`src/rtl/display_pkg.sv`:
```
// Shared types and constants for the 4-digit 7-segment scan controller.
// Segment patterns are active-low, bit order {g,f,e,d,c,b,a}.
package display_pkg;

  typedef enum logic {BLANK, SHOW} state_t;

  typedef logic [1:0] digit_idx_t;

  localparam logic [6:0] SEG_0    = 7'b1000000;
  localparam logic [6:0] SEG_1    = 7'b1111001;
  localparam logic [6:0] SEG_2    = 7'b0100100;
  localparam logic [6:0] SEG_3    = 7'b0110000;
  localparam logic [6:0] SEG_4    = 7'b0011001;
  localparam logic [6:0] SEG_5    = 7'b0010010;
  localparam logic [6:0] SEG_6    = 7'b0000010;
  localparam logic [6:0] SEG_7    = 7'b1111000;
  localparam logic [6:0] SEG_8    = 7'b0000000;
  localparam logic [6:0] SEG_9    = 7'b0010000;
  localparam logic [6:0] SEG_DASH = 7'b0111111;
  localparam logic [6:0] SEG_DARK = 7'b1111111;

  localparam logic [3:0] AN_DARK = 4'b1111;

  localparam digit_idx_t SEL_MIN_UNITS = 2'd2;
  localparam digit_idx_t SEL_MIN_TENS  = 2'd3;

  // Active-low one-hot anode for the selected digit.
  function automatic logic [3:0] an_select(input digit_idx_t sel);
    return ~(4'b0001 << sel);
  endfunction

endpackage

```
`src/rtl/seg7_decode.sv`:
```
// Combinational BCD to active-low 7-segment decoder; values 10..15 show a dash.
module seg7_decode
  import display_pkg::*;
(
  input  logic [3:0] i_digit,
  output logic [6:0] o_seg_c
);

  always_comb begin
    o_seg_c = SEG_DASH;
    case (i_digit)
      4'd0:    o_seg_c = SEG_0;
      4'd1:    o_seg_c = SEG_1;
      4'd2:    o_seg_c = SEG_2;
      4'd3:    o_seg_c = SEG_3;
      4'd4:    o_seg_c = SEG_4;
      4'd5:    o_seg_c = SEG_5;
      4'd6:    o_seg_c = SEG_6;
      4'd7:    o_seg_c = SEG_7;
      4'd8:    o_seg_c = SEG_8;
      4'd9:    o_seg_c = SEG_9;
      default: o_seg_c = SEG_DASH;
    endcase
  end

endmodule

```
`src/rtl/display_scan_ctrl.sv`:
```
// Time-multiplexed 4-digit 7-segment scan controller with blanking gaps.
// Optional LEADING_ZERO_BLANK_EN keeps the minutes-tens digit dark when it is zero.
module display_scan_ctrl
  import display_pkg::*;
#(
  parameter int unsigned DWELL_CYC = 100000,
  parameter int unsigned BLANK_CYC = 1000
) (
  input  logic       clk,
  input  logic       reset_n,
  input  logic       en,
  input  logic [3:0] digit,
  output logic [1:0] sel,
  output logic [3:0] an,
  output logic [6:0] seg,
  output logic       dp,
  output logic       frame_tick
);

  localparam int unsigned CNT_MAX = (DWELL_CYC > BLANK_CYC) ? DWELL_CYC : BLANK_CYC;
  localparam int unsigned CNT_W   = (CNT_MAX > 1) ? $clog2(CNT_MAX) : 1;

  state_t           r_state, w_state_nxt;
  logic [CNT_W-1:0] r_cnt, w_cnt_nxt;
  digit_idx_t       r_sel, w_sel_nxt;
  logic [3:0]       r_an, w_an_nxt;
  logic [6:0]       r_seg, w_seg_nxt;
  logic             r_dp, w_dp_nxt;
  logic             r_frame_tick, w_frame_tick_nxt;
  logic [6:0]       w_seg_dec;
  logic             w_blank_done;
  logic             w_show_done;
  logic             w_lz_blank;

  seg7_decode u_seg7_decode (
    .i_digit (digit),
    .o_seg_c (w_seg_dec)
  );

  assign w_blank_done = (r_cnt == CNT_W'(BLANK_CYC - 1));
  assign w_show_done  = (r_cnt == CNT_W'(DWELL_CYC - 1));

`ifdef LEADING_ZERO_BLANK_EN
  assign w_lz_blank = (r_sel == SEL_MIN_TENS) && (digit == 4'd0);
`else
  assign w_lz_blank = 1'b0;
`endif

  // State and output registers.
  always_ff @(posedge clk or negedge reset_n) begin
    if (!reset_n) begin
      r_state      <= BLANK;
      r_cnt        <= '0;
      r_sel        <= 2'd0;
      r_an         <= AN_DARK;
      r_seg        <= SEG_DARK;
      r_dp         <= 1'b1;
      r_frame_tick <= 1'b0;
    end else begin
      r_state      <= w_state_nxt;
      r_cnt        <= w_cnt_nxt;
      r_sel        <= w_sel_nxt;
      r_an         <= w_an_nxt;
      r_seg        <= w_seg_nxt;
      r_dp         <= w_dp_nxt;
      r_frame_tick <= w_frame_tick_nxt;
    end
  end

  // Next-state and registered-output logic; disable forces a dark BLANK restart.
  always_comb begin
    w_state_nxt      = r_state;
    w_cnt_nxt        = r_cnt + CNT_W'(1);
    w_sel_nxt        = r_sel;
    w_an_nxt         = r_an;
    w_seg_nxt        = r_seg;
    w_dp_nxt         = r_dp;
    w_frame_tick_nxt = 1'b0;

    if (!en) begin
      w_state_nxt = BLANK;
      w_cnt_nxt   = '0;
      w_an_nxt    = AN_DARK;
      w_seg_nxt   = SEG_DARK;
      w_dp_nxt    = 1'b1;
    end else begin
      case (r_state)
        BLANK: begin
          if (w_blank_done) begin
            w_state_nxt = SHOW;
            w_cnt_nxt   = '0;
            w_seg_nxt   = w_seg_dec;
            w_an_nxt    = w_lz_blank ? AN_DARK : an_select(r_sel);
            w_dp_nxt    = (r_sel == SEL_MIN_UNITS) ? 1'b0 : 1'b1;
          end
        end
        SHOW: begin
          if (w_show_done) begin
            w_state_nxt      = BLANK;
            w_cnt_nxt        = '0;
            w_an_nxt         = AN_DARK;
            w_seg_nxt        = SEG_DARK;
            w_dp_nxt         = 1'b1;
            w_sel_nxt        = r_sel + 2'd1;
            w_frame_tick_nxt = (r_sel == SEL_MIN_TENS);
          end
        end
        default: begin
          w_state_nxt = BLANK;
          w_cnt_nxt   = '0;
        end
      endcase
    end
  end

  assign sel        = r_sel;
  assign an         = r_an;
  assign seg        = r_seg;
  assign dp         = r_dp;
  assign frame_tick = r_frame_tick;

endmodule

```
`config.mk`:
```
export PLATFORM = ihp-sg13g2
export DESIGN_NAME = display_scan_ctrl
export DESIGN_NICKNAME = d
export VERILOG_FILES = /design/src/rtl/display_pkg.sv /design/src/rtl/seg7_decode.sv /design/src/rtl/display_scan_ctrl.sv
export SDC_FILE = /design/constraint.sdc
export NUM_CORES = 1
export LEC_CHECK = 0
export BUFFER_PORTS_ARGS = -buffer_cell sg13g2_buf_2
export CAP_MARGIN = 20
export CORE_MARGIN = 20
export CORE_UTILIZATION = 62
export DETAILED_ROUTE_END_ITERATION = 6
export PLACE_DENSITY = 0.95
export REMOVE_ABC_BUFFERS = 1
export SETUP_SLACK_MARGIN = 0.15
export SLEW_MARGIN = 20
export SYNTH_ARGS = -nofsm -noshare
export SYNTH_HDL_FRONTEND = slang
export SYNTH_SLANG_ARGS = --single-unit
```
`constraint.sdc`:
```
create_clock -name clk -period 2.4 [get_ports clk]
set_clock_uncertainty 0.15 [all_clocks]
set_input_delay 0.48 -clock clk [delete_from_list [all_inputs] [get_ports clk]]
set_output_delay 0.48 -clock clk [all_outputs]
set_load 0.01 [all_outputs]
```
### Yosys cells after proc, flatten, opt, wreduce, memory -nomap -nowiden

Memory sizes are Yosys's and may differ from the RTL's.
Cells that the tools add are included.

| operators by class | value |
|---|---|
| $add $sub $neg | 2 |
| equality and inequality tests | 6 |
| shift operators | 1 |
| muxes and demuxes | 24 |
| bitwise operators | 2 |
| reductions and logical operators | 2 |

Operators with widths:

| cell | number |
|---|---|
| $mux W17 | 3 |
| $pmux W17 S2 | 1 |
| $mux W7 | 3 |
| $add A17 B1 Y17 const B | 1 |
| $eq A17 B10 Y1 const B | 1 |
| $eq A17 B17 Y1 const B | 1 |
| $pmux W7 S2 | 1 |
| $mux W4 | 3 |
| $mux W1 | 10 |
| $pmux W4 S2 | 1 |
| $eq A2 B2 Y1 const B | 2 |
| $not A4 Y4 | 1 |
| $pmux W1 S2 | 2 |
| $shl A1 B2 Y4 const A | 1 |
| $ne A3 B2 Y1 const B | 1 |
| $ne A3 B3 Y1 const B | 1 |
| $reduce_and A3 Y1 | 1 |
| $add A2 B1 Y2 const B | 1 |
| $reduce_and A2 Y1 | 1 |
| $not A1 Y1 | 1 |

| storage, ports and cells | value |
|---|---|
| flip-flop bits (word level) | 33 |
| memory bits (read-only) | 112 |
| output and inout bits | 15 |
| memories kept | 1 |

Memories:

| memory | depth | bits a word | read ports | clocked after Yosys merged registers in | wr ports | RTL line | RTL |
|---|---|---|---|---|---|---|---|
| (no name shown) | 16 | 7 | 1 | 0 | 0 | seg7_decode.sv:11 | `case (i_digit)` |

### Logic depth before layout (Yosys ltp)

Gate-level depths: netlist (run 1).

| depth | value |
|---|---|
| depth in word-level cells | 5 |
| gate-level depth with buffers | 7 |
| depth with buffers taken out | 5 |

### Cells and area by module

A second synthesis (run 1) with hierarchy kept.

| unflattened totals | value |
|---|---|
| cells, all modules | 190 |
| area total of the unflattened synthesis | 3,104.4 sq um |

By module, submodules not included:

| module | times used | cells an instance | area each (sq um) | seq. area each (sq um) |
|---|---|---|---|---|
| display_scan_ctrl | 1 | 168 | 2,912.1 | 1,567.6 |
| seg7_decode | 1 | 22 | 192.3 | 0.0 |

### Least setup slack after synthesis (run 1)

No wires, ideal clock.

| timing path | value |
|---|---|
| path kind | input to register |
| start point | in digit[2] |
| end point | reg r_seg[0] (netlist: seg[0]) |
| library setup time | 127 ps |
| arrival | 1,048 ps |
| required time | 2,123 ps |
| setup slack | 1,075 ps |
| cell stages on the path | 5 |
| path through | buf_1 > or2_1 > a21oi_1 > nand2b_1 > o21ai_1 |

| between the ends | value |
|---|---|
| cells in the longest elaborated chain, start to end | 4 |

RTL lines:

| element | RTL line | RTL |
|---|---|---|
| start, declared | display_scan_ctrl.sv:12 | `input logic [3:0] digit,` |
| $mem_v2 Z16 W7 | n/a |  |
| $mux W7 | display_scan_ctrl.sv:89 | `if (w_blank_done) begin` |
| $pmux W7 S2 | display_scan_ctrl.sv:87 | `case (r_state)` |
| $mux W7 | display_scan_ctrl.sv:80 | `if (!en) begin` |
| end signal, assigned | display_scan_ctrl.sv:64 | `r_seg <= w_seg_nxt;` |
| end, declared | display_scan_ctrl.sv:27 | `logic [6:0] r_seg, w_seg_nxt;` |

Every way passes these cells. The select of a mux whose other input is x is not followed.
A chain may end at the register's enable or synchronous reset.

### Final worst setup path (run 1)

| timing path | value |
|---|---|
| start point | reg r_cnt[7] |
| end point | reg r_seg[6] (netlist: seg[6]) |

| between the ends | value |
|---|---|
| cells in the longest elaborated chain, start to end | 3 |

RTL lines:

| element | RTL line | RTL |
|---|---|---|
| start, declared | display_scan_ctrl.sv:24 | `logic [CNT_W-1:0] r_cnt, w_cnt_nxt;` |
| start signal, assigned | display_scan_ctrl.sv:61 | `r_cnt <= w_cnt_nxt;` |
| $eq A17 B10 Y1 / $eq A17 B17 Y1 (equally long branches) | display_scan_ctrl.sv:40, display_scan_ctrl.sv:41 |  |
| $ne A3 B3 Y1 (no line) / $ne A3 B2 Y1 (equally long branches) | n/a |  |
| $reduce_and A2 Y1 (no line) (*) | n/a |  |

Mark *: on every way between the ends. The rest lies on a longest branch, timed or not.

==> results of run 1 <==
cell usage after synthesis, drive strengths merged, types with 6 or more instances:
cell type and n:
o21ai 16, nand3 17, nor2 19, nand2b 8
a21oi 6, nand2 15, xor2 8, nand4 6
dfrbpq 32, xnor2 12, buf 7, inv 14
per-layer routing:
metal	vias up	GRT usage	routed length [microns]
Metal4	3	0.00236	232
Metal3	43	0.0891	2180
Metal5	-	0	25
Metal2	660	0.176	3010
Metal1	720	-	-
cell families (layout without fill, tap and decap cells):
group                  count (synthesis)  in the layout
buffers and inverters                 21             55
XOR/XNOR                              20             20
flip-flops                            32             32
AND/OR/NAND/NOR                       92             92
AO/OA/AOI/OAI                         22             22
worst max path at each step:
| stage | to | depth (start not counted) | start |
|---|---|---|---|
| 2_1_floorplan | r_cnt[3] | 5 | r_cnt[0] |
| 4_1_cts | seg[6] | 6 | r_cnt[0] |
| 3_5_place_dp | seg[6] | 6 | r_cnt[0] |
| 3_3_place_gp | seg[4] | 7 | r_cnt[0] |
| 5_1_grt | an[0] | 7 | r_cnt[0] |
| 6_report | seg[6] | 6 | r_cnt[7] |
layout by cell type, fill, tap and decap left out, drive strengths merged:
master | netlist | routed
nand2b | 8 | 8
dfrbpq | 32 | 32
and3 | 3 | 3
xor2 | 8 | 8
or2 | 4 | 4
inv | 14 | 14
nand3 | 17 | 17
nand3b | 2 | 2
nor2b | 4 | 4
nor2 | 19 | 19
nor4 | 4 | 4
nand2 | 15 | 15
and4 | 1 | 1
buf | 7 | 41
and2 | 4 | 4
nor3 | 4 | 4
o21ai | 16 | 16
xnor2 | 12 | 12
nand4 | 6 | 6
a21oi | 6 | 6
or3 | 1 | 1
final cells by class:
| cell class | instances | area [sq um] |
|---|---|---|
| inverter | 14 | 76.2 |
| multi-input combinational | 134 | 1340 |
| fill | 172 | 1110 |
| sequential | 32 | 1570 |
| timing repair buffer | 32 | 270 |
| clock buffer | 9 | 131 |
metrics by stage:
| stage | instances | util |
|---|---|---|
| after floorplan | 180 | - |
| after detailed placement | 212 | 0.724 |
| after global placement | 212 | 0.724 |
| final | 221 | 0.753 |
| after global routing | 221 | 0.753 |
| after CTS | 221 | 0.753 |
worst register-to-register path: stages (launching register included):
cell and delay, ps:
dfrbpq_1 240, nand4_1 290, nor2_1 110, nand4_1 350, buf_1 220, buf_1 170, o21ai_1 140
flip-flops by register name, indices dropped and copies added, names as in the netlist:
register    cells
frame_tick      1
dp              1
r_state         1
an              3
r_cnt          17
sel             2
seg             7
power groups by stage:
stage               combinational, uW  sequential [uW]  clock (uW)
global placement                 37.0              735           0
CTS                              39.5              728         253
global route                     43.8              728         270
finish                           39.8              728         250
floorplan                        18.3              735           0
detailed placement               39.1              736           0
==> results.sh, run 1 <==
export IMPL_outcome="finished, final reports clean"
export IMPL_coreArea_sq_mm=0.00450
export IMPL_ys_seq_area_frac=0.509
export IMPL_synth_distinct_cells=27
export IMPL_min_to="an[3]"
export IMPL_drv_fanout=0
export IMPL_peakVddDrop_mv=4.01
export IMPL_power_leakage_uw=0.0919
export IMPL_holdPathStages=2
export IMPL_crit_slowest_cell="nand4_1"
export IMPL_min_delay_start="an[3]"
export IMPL_wirelength_mm=5.45
export IMPL_cts_setup_buffers=0
export IMPL_grt_pass1_wl_mm=8.60
export IMPL_totalPowerFinal_uw=1020
export IMPL_path_max_fanout=8
export IMPL_antenna_found_initial=0
export IMPL_p_int_uw=876
export IMPL_clkPwrFrac=0.246
export IMPL_period_minus_slack_ps=1810
export IMPL_max_freq_ghz=0.553
export IMPL_drtAntennaViolNets=0
export IMPL_pre_cts_ws_ps=654
export IMPL_portBuffers=21
export IMPL_tap_cells=0
export IMPL_setup_tns_final_ps=0
export IMPL_synth_avg_cell_area_sq_um=16.5
export IMPL_tritoncts="done"
export IMPL_num_rows=17
export IMPL_layout_drive_gt1_share=0.158
export IMPL_rsz0062_at_grt="false"
export IMPL_overflow=0
export IMPL_die_w_microns=110
export IMPL_cts_sinks=32
export IMPL_dieArea_sq_mm=0.0122
export IMPL_area_growth_pct=10.1
export IMPL_hold_path_class="reg2reg"
export IMPL_tightest_slew_ps=380
export IMPL_start_util=0.683
export IMPL_vias=1426
export IMPL_drc=0
export IMPL_cp_required_ps=2320
export IMPL_drt_iter0_drc=69
export IMPL_max_stage_delay_ps=350
export IMPL_cts_buffers=9
export IMPL_grt_usage=0.0639
export IMPL_synthSimpleGateAreaFrac=0.276
export IMPL_r2r_setup_slack_ps=590
export IMPL_min_period_over_period=0.753
export IMPL_grt_pass1_vias=1310
export IMPL_maxCapViolations=0
export IMPL_p_sw_uw=142
export IMPL_num_antenna_cells=0
export IMPL_p_per_area_mw_per_mm2=300
export IMPL_synth_area_top_cells="dfrbpq_1 (51%), xnor2_1 (5.7%), nand3_1 (5.0%)"
export IMPL_synth_comb_area_leader="simple AND/OR/NAND/NOR gates"
export IMPL_grt_max_degree=9
export IMPL_cp_num_buf_inv=2
export IMPL_cp_start_kind="flip-flop"
export IMPL_clk_path_buf_depth=2
export IMPL_r2r_start="r_cnt[7]"
export IMPL_synth_xor_area_frac=0.0943
export IMPL_place_hpwl_mm=4.06
export IMPL_htreeDepth=3
export IMPL_relSlewSlack=0.849
export IMPL_synth_compound_area_frac=0.0666
export IMPL_hold_violations=0
export IMPL_yosysWarnings=1
export IMPL_combinationalPowerShare=0.039
export IMPL_setup_violations=0
export IMPL_critical_path_class="reg2reg"
export IMPL_r2r_end="seg[6]"
export IMPL_nets=230
export IMPL_arrival_ps=1730
export IMPL_synth_mux_area_frac=0
export IMPL_place_gp_congestion=0.502
export IMPL_holdBufCountCts=0
export IMPL_avgViaCountPerCell=6.45
export IMPL_synth_top_area_frac=0.509
export IMPL_clock_latency_ps=210
export IMPL_dr_pass1_iters=4
export IMPL_path_clk_slew_ps=40
export IMPL_post_route_cell_area_sq_mm=0.00339
export IMPL_setup_slack_ps=593
export IMPL_synth_area_sq_mm=0.00308
export IMPL_synth_main_ff_cell="dfrbpq_1"
export IMPL_cp_top_family="simple AND/OR/NAND/NOR gates"
export IMPL_seqPwrFrac=0.715
export IMPL_holdWs_ps=146
export IMPL_cp_cell_sequence="nand4_1 > nor2_1 > nand4_1 > buf_1 > buf_1 > o21ai_1"
export IMPL_placed_area_sq_mm=0.00326
export IMPL_switching_share=0.140
export IMPL_synth_seq_cells=32
export IMPL_worstSetupEndpointType="flip-flop"
export IMPL_netlist_instances=187
export IMPL_r2r_worst_path_cells=6
export IMPL_yosysTopAreaCell="dfrbpq_1"
export IMPL_num_io_pins=22
export IMPL_wire_per_inst_microns=24.7
export IMPL_drv_slew=0
export IMPL_die_h_microns=110
export IMPL_cts_root_buf="buf_4"
export IMPL_cts_resized=0
No activity file was read; power rests on OpenSTA's default activity.
==> inputs of run 2 (changes only) <==
--- a/config.mk
+++ b/config.mk
@@ -8,9 +8,9 @@
 export BUFFER_PORTS_ARGS = -buffer_cell sg13g2_buf_2
 export CAP_MARGIN = 20
 export CORE_MARGIN = 20
-export CORE_UTILIZATION = 62
+export CORE_UTILIZATION = 57
 export DETAILED_ROUTE_END_ITERATION = 6
-export PLACE_DENSITY = 0.95
+export PLACE_DENSITY = 0.88
 export REMOVE_ABC_BUFFERS = 1
 export SETUP_SLACK_MARGIN = 0.15
 export SLEW_MARGIN = 20
==> constraint.sdc (replaced) <==
create_clock -name clk -period 1.75 [get_ports clk]
set_clock_uncertainty 0.15 [all_clocks]
set_input_delay 0.35 -clock clk [delete_from_list [all_inputs] [get_ports clk]]
set_output_delay 0.35 -clock clk [all_outputs]
set_load 0.01 [all_outputs]
==> run 2 against run 1 <==
Against the previous run:
- critical path depth grew 1
- sequential power up 37%
- via count fell by 4.3%
- worst setup slack got worse by 270 ps
- combinational power up 38%
- first-iteration DRC count is 46% higher
- sequential share of layout area is 0.90 points lower
- non-clock buffer count is 6 higher
- maximum frequency rose by 27%
==> results.sh, run 2 (synthesized netlist as in run 1, its figures left out) <==
export IMPL_outcome="finished, final reports clean"
export IMPL_holdWs_ps=141
export IMPL_num_rows=18
export IMPL_clk_path_buf_depth=2
export IMPL_setup_slack_ps=326
export IMPL_grt_pass1_wl_mm=8.01
export IMPL_period_minus_slack_ps=1420
export IMPL_min_delay_start="seg[4]"
export IMPL_cp_cell_sequence="nand4_1 > nor2_1 > nand4_1 > buf_4 > buf_1 > nand3_1 > o21ai_1"
export IMPL_p_per_area_mw_per_mm2=405
export IMPL_setup_tns_final_ps=0
export IMPL_coreArea_sq_mm=0.00496
export IMPL_cp_common_cell="nand4_1"
export IMPL_antenna_found_initial=0
export IMPL_cp_required_ps=1690
export IMPL_relSlewSlack=0.902
export IMPL_power_leakage_uw=0.113
export IMPL_largest_register_ffs=17
export IMPL_grt_usage=0.0582
export IMPL_grt_max_degree=9
export IMPL_arrival_ps=1370
export IMPL_path_clk_slew_ps=30
export IMPL_min_period_over_period=0.814
export IMPL_layout_drive_gt1_share=0.172
export IMPL_cts_buffers=9
export IMPL_die_h_microns=113
export IMPL_hold_path_class="reg2reg"
export IMPL_place_hpwl_mm=3.84
export IMPL_drv_slew=0
export IMPL_maxCapViolations=0
export IMPL_htreeDepth=3
export IMPL_pre_cts_ws_ps=189
export IMPL_tightest_slew_ps=247
export IMPL_num_io_pins=22
export IMPL_wire_per_inst_microns=22.1
export IMPL_nets=236
export IMPL_place_gp_congestion=0.465
export IMPL_wirelength_mm=5.02
export IMPL_r2r_setup_slack_ps=330
export IMPL_drv_fanout=0
export IMPL_cts_sinks=32
export IMPL_cp_start_kind="flip-flop"
export IMPL_critical_path_class="reg2reg"
export IMPL_dr_pass1_iters=4
export IMPL_portBuffers=21
export IMPL_drt_iter0_drc=101
export IMPL_r2r_end="an[1]"
export IMPL_clock_latency_ps=220
export IMPL_drc=0
export IMPL_r2r_start="r_cnt[6]"
export IMPL_crit_slowest_cell="nand4_1"
export IMPL_dieArea_sq_mm=0.0129
export IMPL_die_w_microns=113
export IMPL_vias=1365
export IMPL_grt_pass1_vias=1294
export IMPL_hold_violations=0
export IMPL_area_growth_pct=12.3
export IMPL_cts_root_buf="buf_4"
export IMPL_max_stage_delay_ps=270
export IMPL_rsz0062_at_grt="false"
export IMPL_max_freq_ghz=0.702
export IMPL_path_max_fanout=8
export IMPL_top_layer="Metal4"
export IMPL_final_cell_mix="dfrbpq_1 (32), buf_2 (22), nor2_1 (19)"
export IMPL_drt_metal2_wl_mm=2.88
export IMPL_holdBufCountCts=0
export IMPL_start_util=0.620
export IMPL_avgViaCountPerCell=6.01
export IMPL_setup_violations=0
export IMPL_min_to="seg[4]"
export IMPL_wl_metal4_microns=120
export IMPL_holdPathStages=2
export IMPL_tap_cells=0
export IMPL_metal3_length_mm=2.02
export IMPL_final_common_cell="dfrbpq_1"
export IMPL_drtAntennaViolNets=0
export IMPL_fill_cells=227
export IMPL_tritoncts="done"
export IMPL_overflow=0
export IMPL_final_seq_area_sq_mm=0.00157
export IMPL_r2r_worst_path_cells=7
export IMPL_multi_input_area_sq_mm=0.00134
export IMPL_largest_register="r_cnt"
export IMPL_peakVddDrop_mv=3.14
export IMPL_worstSetupEndpointType="flip-flop"
export IMPL_num_antenna_cells=0
run 2: changes by cell type in the layout (fill, tap and decap cells not counted):
cell   before  now
buf_4       9   12
buf_1      11   13
buf_2      21   22
run 2: where the power goes:
part	internal, uW	switching [uW]	total (uW)
registers	994	3.92	998
logic	19.8	35.2	55.1
clock network	187	160	348
total	1200	199	1400
run 2: worst max path at each step:
stage	startpoint	endpoint	depth (start not counted)
floorplan	r_cnt[0]	r_cnt[3]	5
global placement	r_cnt[0]	seg[2]	6
detailed placement	r_cnt[0]	an[1]	6
CTS	r_cnt[0]	an[1]	6
global route	r_cnt[11]	an[0]	6
finish	r_cnt[6]	an[1]	7
run 2: worst max-delay path: cells and delay by family (launching register included):
kind | cells | cell delay, ps
buffers and inverters | 2 | 270
and+or+nand+nor | 4 | 600
AOI/OAI and AO/OA | 1 | 50
DFF | 1 | 240
run 2: cell type report:
cell class,instances,area share
Clock buffer,9,0.0378
Inverter,14,0.0220
Timing Repair Buffer,38,0.0976
Multi-Input combinational cell,134,0.389
Sequential cell,32,0.454
run 2: layer usage:
| layer | global-route usage | vias to the layer above |
|---|---|---|
| Metal1 | - | 727 |
| Metal2 | 0.156 | 610 |
| Metal3 | 0.0859 | 28 |
| Metal4 | 0 | 0 |
| Metal5 | 0 | - |
run 2: metrics by stage:
step / cells / utilization / area [sq um] / power, uW
detailed placement: 213 / 0.658 / 3270 / 1060
global placement: 213 / 0.658 / 3270 / 1060
CTS: 222 / 0.685 / 3400 / 1410
global route: 227 / 0.696 / 3460 / 1440
floorplan: 180 / - / 2990 / 1030
finish: 227 / 0.696 / 3460 / 1400
run 2: timing repair:
| item | CTS | global route |
|---|---|---|
| setup buffers | 0 | 5 |
| gates resized for setup | 0 | 0 |
| endpoints found under the setup margin | 0 | 15 |
==> inputs of run 3 (changes only) <==
--- a/config.mk
+++ b/config.mk
@@ -8,9 +8,9 @@
 export BUFFER_PORTS_ARGS = -buffer_cell sg13g2_buf_2
 export CAP_MARGIN = 20
 export CORE_MARGIN = 20
-export CORE_UTILIZATION = 57
+export CORE_UTILIZATION = 52
 export DETAILED_ROUTE_END_ITERATION = 6
-export PLACE_DENSITY = 0.88
+export PLACE_DENSITY = 0.85
 export REMOVE_ABC_BUFFERS = 1
 export SETUP_SLACK_MARGIN = 0.15
 export SLEW_MARGIN = 20
==> constraint.sdc (replaced) <==
create_clock -name clk -period 1.3 [get_ports clk]
set_clock_uncertainty 0.15 [all_clocks]
set_input_delay 0.26 -clock clk [delete_from_list [all_inputs] [get_ports clk]]
set_output_delay 0.26 -clock clk [all_outputs]
set_load 0.01 [all_outputs]
==> run 3 against run 2 <==
Against the previous run:
- the run now ends with setup timing unresolved
- hold slack worse by 40 ps
- sequential cell count unchanged
- non-clock buffer count up 29
- core utilization up 0.052 points
==> results.sh, run 3 (synthesized netlist as in run 1, its figures left out) <==
export IMPL_drtAntennaViolNets=0
export IMPL_tritoncts="done"
export IMPL_multi_input_area_sq_mm=0.00140
export IMPL_vias=1505
export IMPL_hold_violations=0
export IMPL_place_gp_congestion=0.476
export IMPL_period_minus_slack_ps=1310
export IMPL_power_leakage_uw=0.130
export IMPL_coreArea_sq_mm=0.00548
export IMPL_drv_fanout=0
export IMPL_cp_cell_sequence="nand3_1 > buf_2 > buf_1 > nor4_2 > nand3_1 > xnor2_1 > and2_1"
export IMPL_drt_iter0_drc=80
export IMPL_cts_root_buf="buf_4"
export IMPL_peakVddDrop_mv=3.94
export IMPL_fill_cells=236
export IMPL_overflow=0
export IMPL_placed_area_sq_mm=0.00339
export IMPL_tap_cells=0
export IMPL_min_to="r_cnt[8]"
export IMPL_r2r_setup_slack_ps=-9
export IMPL_path_clk_slew_ps=40
export IMPL_dieArea_sq_mm=0.0137
export IMPL_arrival_ps=1270
export IMPL_num_rows=19
export IMPL_final_seq_area_sq_mm=0.00158
export IMPL_final_cell_mix="buf_1 (35), dfrbpq_1 (25), buf_2 (25)"
export IMPL_drv_slew=0
export IMPL_grt_usage=0.0568
export IMPL_outcome="finished, violations left"
export IMPL_cts_buffers=9
export IMPL_tightest_slew_ps=241
export IMPL_holdBufCountCts=0
export IMPL_die_h_microns=117
export IMPL_clk_path_buf_depth=2
export IMPL_avgViaCountPerCell=5.88
export IMPL_relSlewSlack=0.904
export IMPL_violations="setup timing"
export IMPL_max_stage_delay_ps=190
export IMPL_crit_slowest_cell="dfrbpq_1"
export IMPL_grt_pass1_wl_mm=8.60
export IMPL_antenna_found_initial=0
export IMPL_largest_register="r_cnt"
export IMPL_holdWs_ps=101
export IMPL_min_period_over_period=1.01
export IMPL_maxCapViolations=0
export IMPL_grt_pass1_vias=1470
export IMPL_clock_latency_ps=220
export IMPL_r2r_start="r_cnt[0]"
export IMPL_p_per_area_mw_per_mm2=497
export IMPL_die_w_microns=117
export IMPL_path_max_fanout=6
export IMPL_cp_common_cell="nand3_1"
export IMPL_cp_start_kind="flip-flop"
export IMPL_num_antenna_cells=0
export IMPL_num_io_pins=22
export IMPL_layout_drive_gt1_share=0.254
export IMPL_nets=265
export IMPL_cp_required_ps=1260
export IMPL_r2r_end="r_cnt[16]"
export IMPL_dr_pass1_iters=4
export IMPL_portBuffers=21
export IMPL_min_delay_start="en"
export IMPL_wirelength_mm=5.55
export IMPL_holdPathStages=3
export IMPL_pre_cts_ws_ps=-17.5
export IMPL_totalPowerFinal_uw=1900
export IMPL_largest_register_ffs=17
export IMPL_critical_path_class="reg2reg"
export IMPL_grt_max_degree=9
export IMPL_r2r_worst_path_cells=7
export IMPL_htreeDepth=3
export IMPL_drc=0
export IMPL_cts_sinks=32
export IMPL_setup_slack_ps=-8.83
export IMPL_rsz0062_at_grt="true"
export IMPL_place_inst=227
export IMPL_max_freq_ghz=0.764
export IMPL_hold_path_class="in2reg"
export IMPL_area_growth_pct=24.1
export IMPL_wire_per_inst_microns=21.7
export IMPL_start_util=0.561
export IMPL_setup_violations=1
export IMPL_final_common_cell="buf_1"
export IMPL_place_hpwl_mm=3.61
export IMPL_post_route_cell_area_sq_mm=0.00382
export IMPL_worstSetupEndpointType="flip-flop"
export IMPL_layout_cells_non_filler=256
-- run 3: cell types whose count changed in the layout (fill, tap and decap cells not counted), sizes merged --
| cell | previous run | this run |
|---|---|---|
| buf | 47 | 76 |
-- run 3: worst max-delay path by stage --
stage                    from         to
floorplan            r_cnt[0]   r_cnt[3]
detailed placement  r_cnt[13]     sel[0]
finish               r_cnt[0]  r_cnt[16]
CTS                 r_cnt[11]     sel[0]
global route         r_cnt[0]  r_cnt[16]
global placement    r_cnt[13]   r_cnt[9]
-- run 3: power by group --
group	internal, uW	switching (uW)
Clock	252	213
Sequential	1340	2.58
Combinational	35.2	54.7
-- run 3: stage by stage --
step / TNS, ps / util
finish: -8.83 / 0.697
global placement: 0 / 0.618
global route: -134 / 0.697
floorplan: -7890 / -
CTS: 0 / 0.676
detailed placement: -69.1 / 0.618
-- run 3: critical path: cells and delay by family (launching register included) --
family | cells | cell delay (ps)
simple gates | 4 | 540
buf+inv | 2 | 220
flops | 1 | 190
xor+xnor | 1 | 110
-- run 3: cell type report --
cell class,count,area share
sequential,32,0.414
multi-input combinational,134,0.368
timing repair buffer,67,0.164
clock buffer,9,0.0342
inverter,14,0.0200
-- run 3: metal layers --
layer	wire length, microns	track usage	vias up	share of wire
Metal1	-	-	792	-
Metal2	3080	0.159	660	0.55
Metal3	2140	0.0779	53	0.39
Metal4	328	0.00103	0	0.059
Metal5	0	0	-	0
-- run 3: timing repair --
item	in CTS	in global routing
setup buffers	17	3
pin swaps	25	29
resized for setup	13	16
setup endpoints to repair	27	28
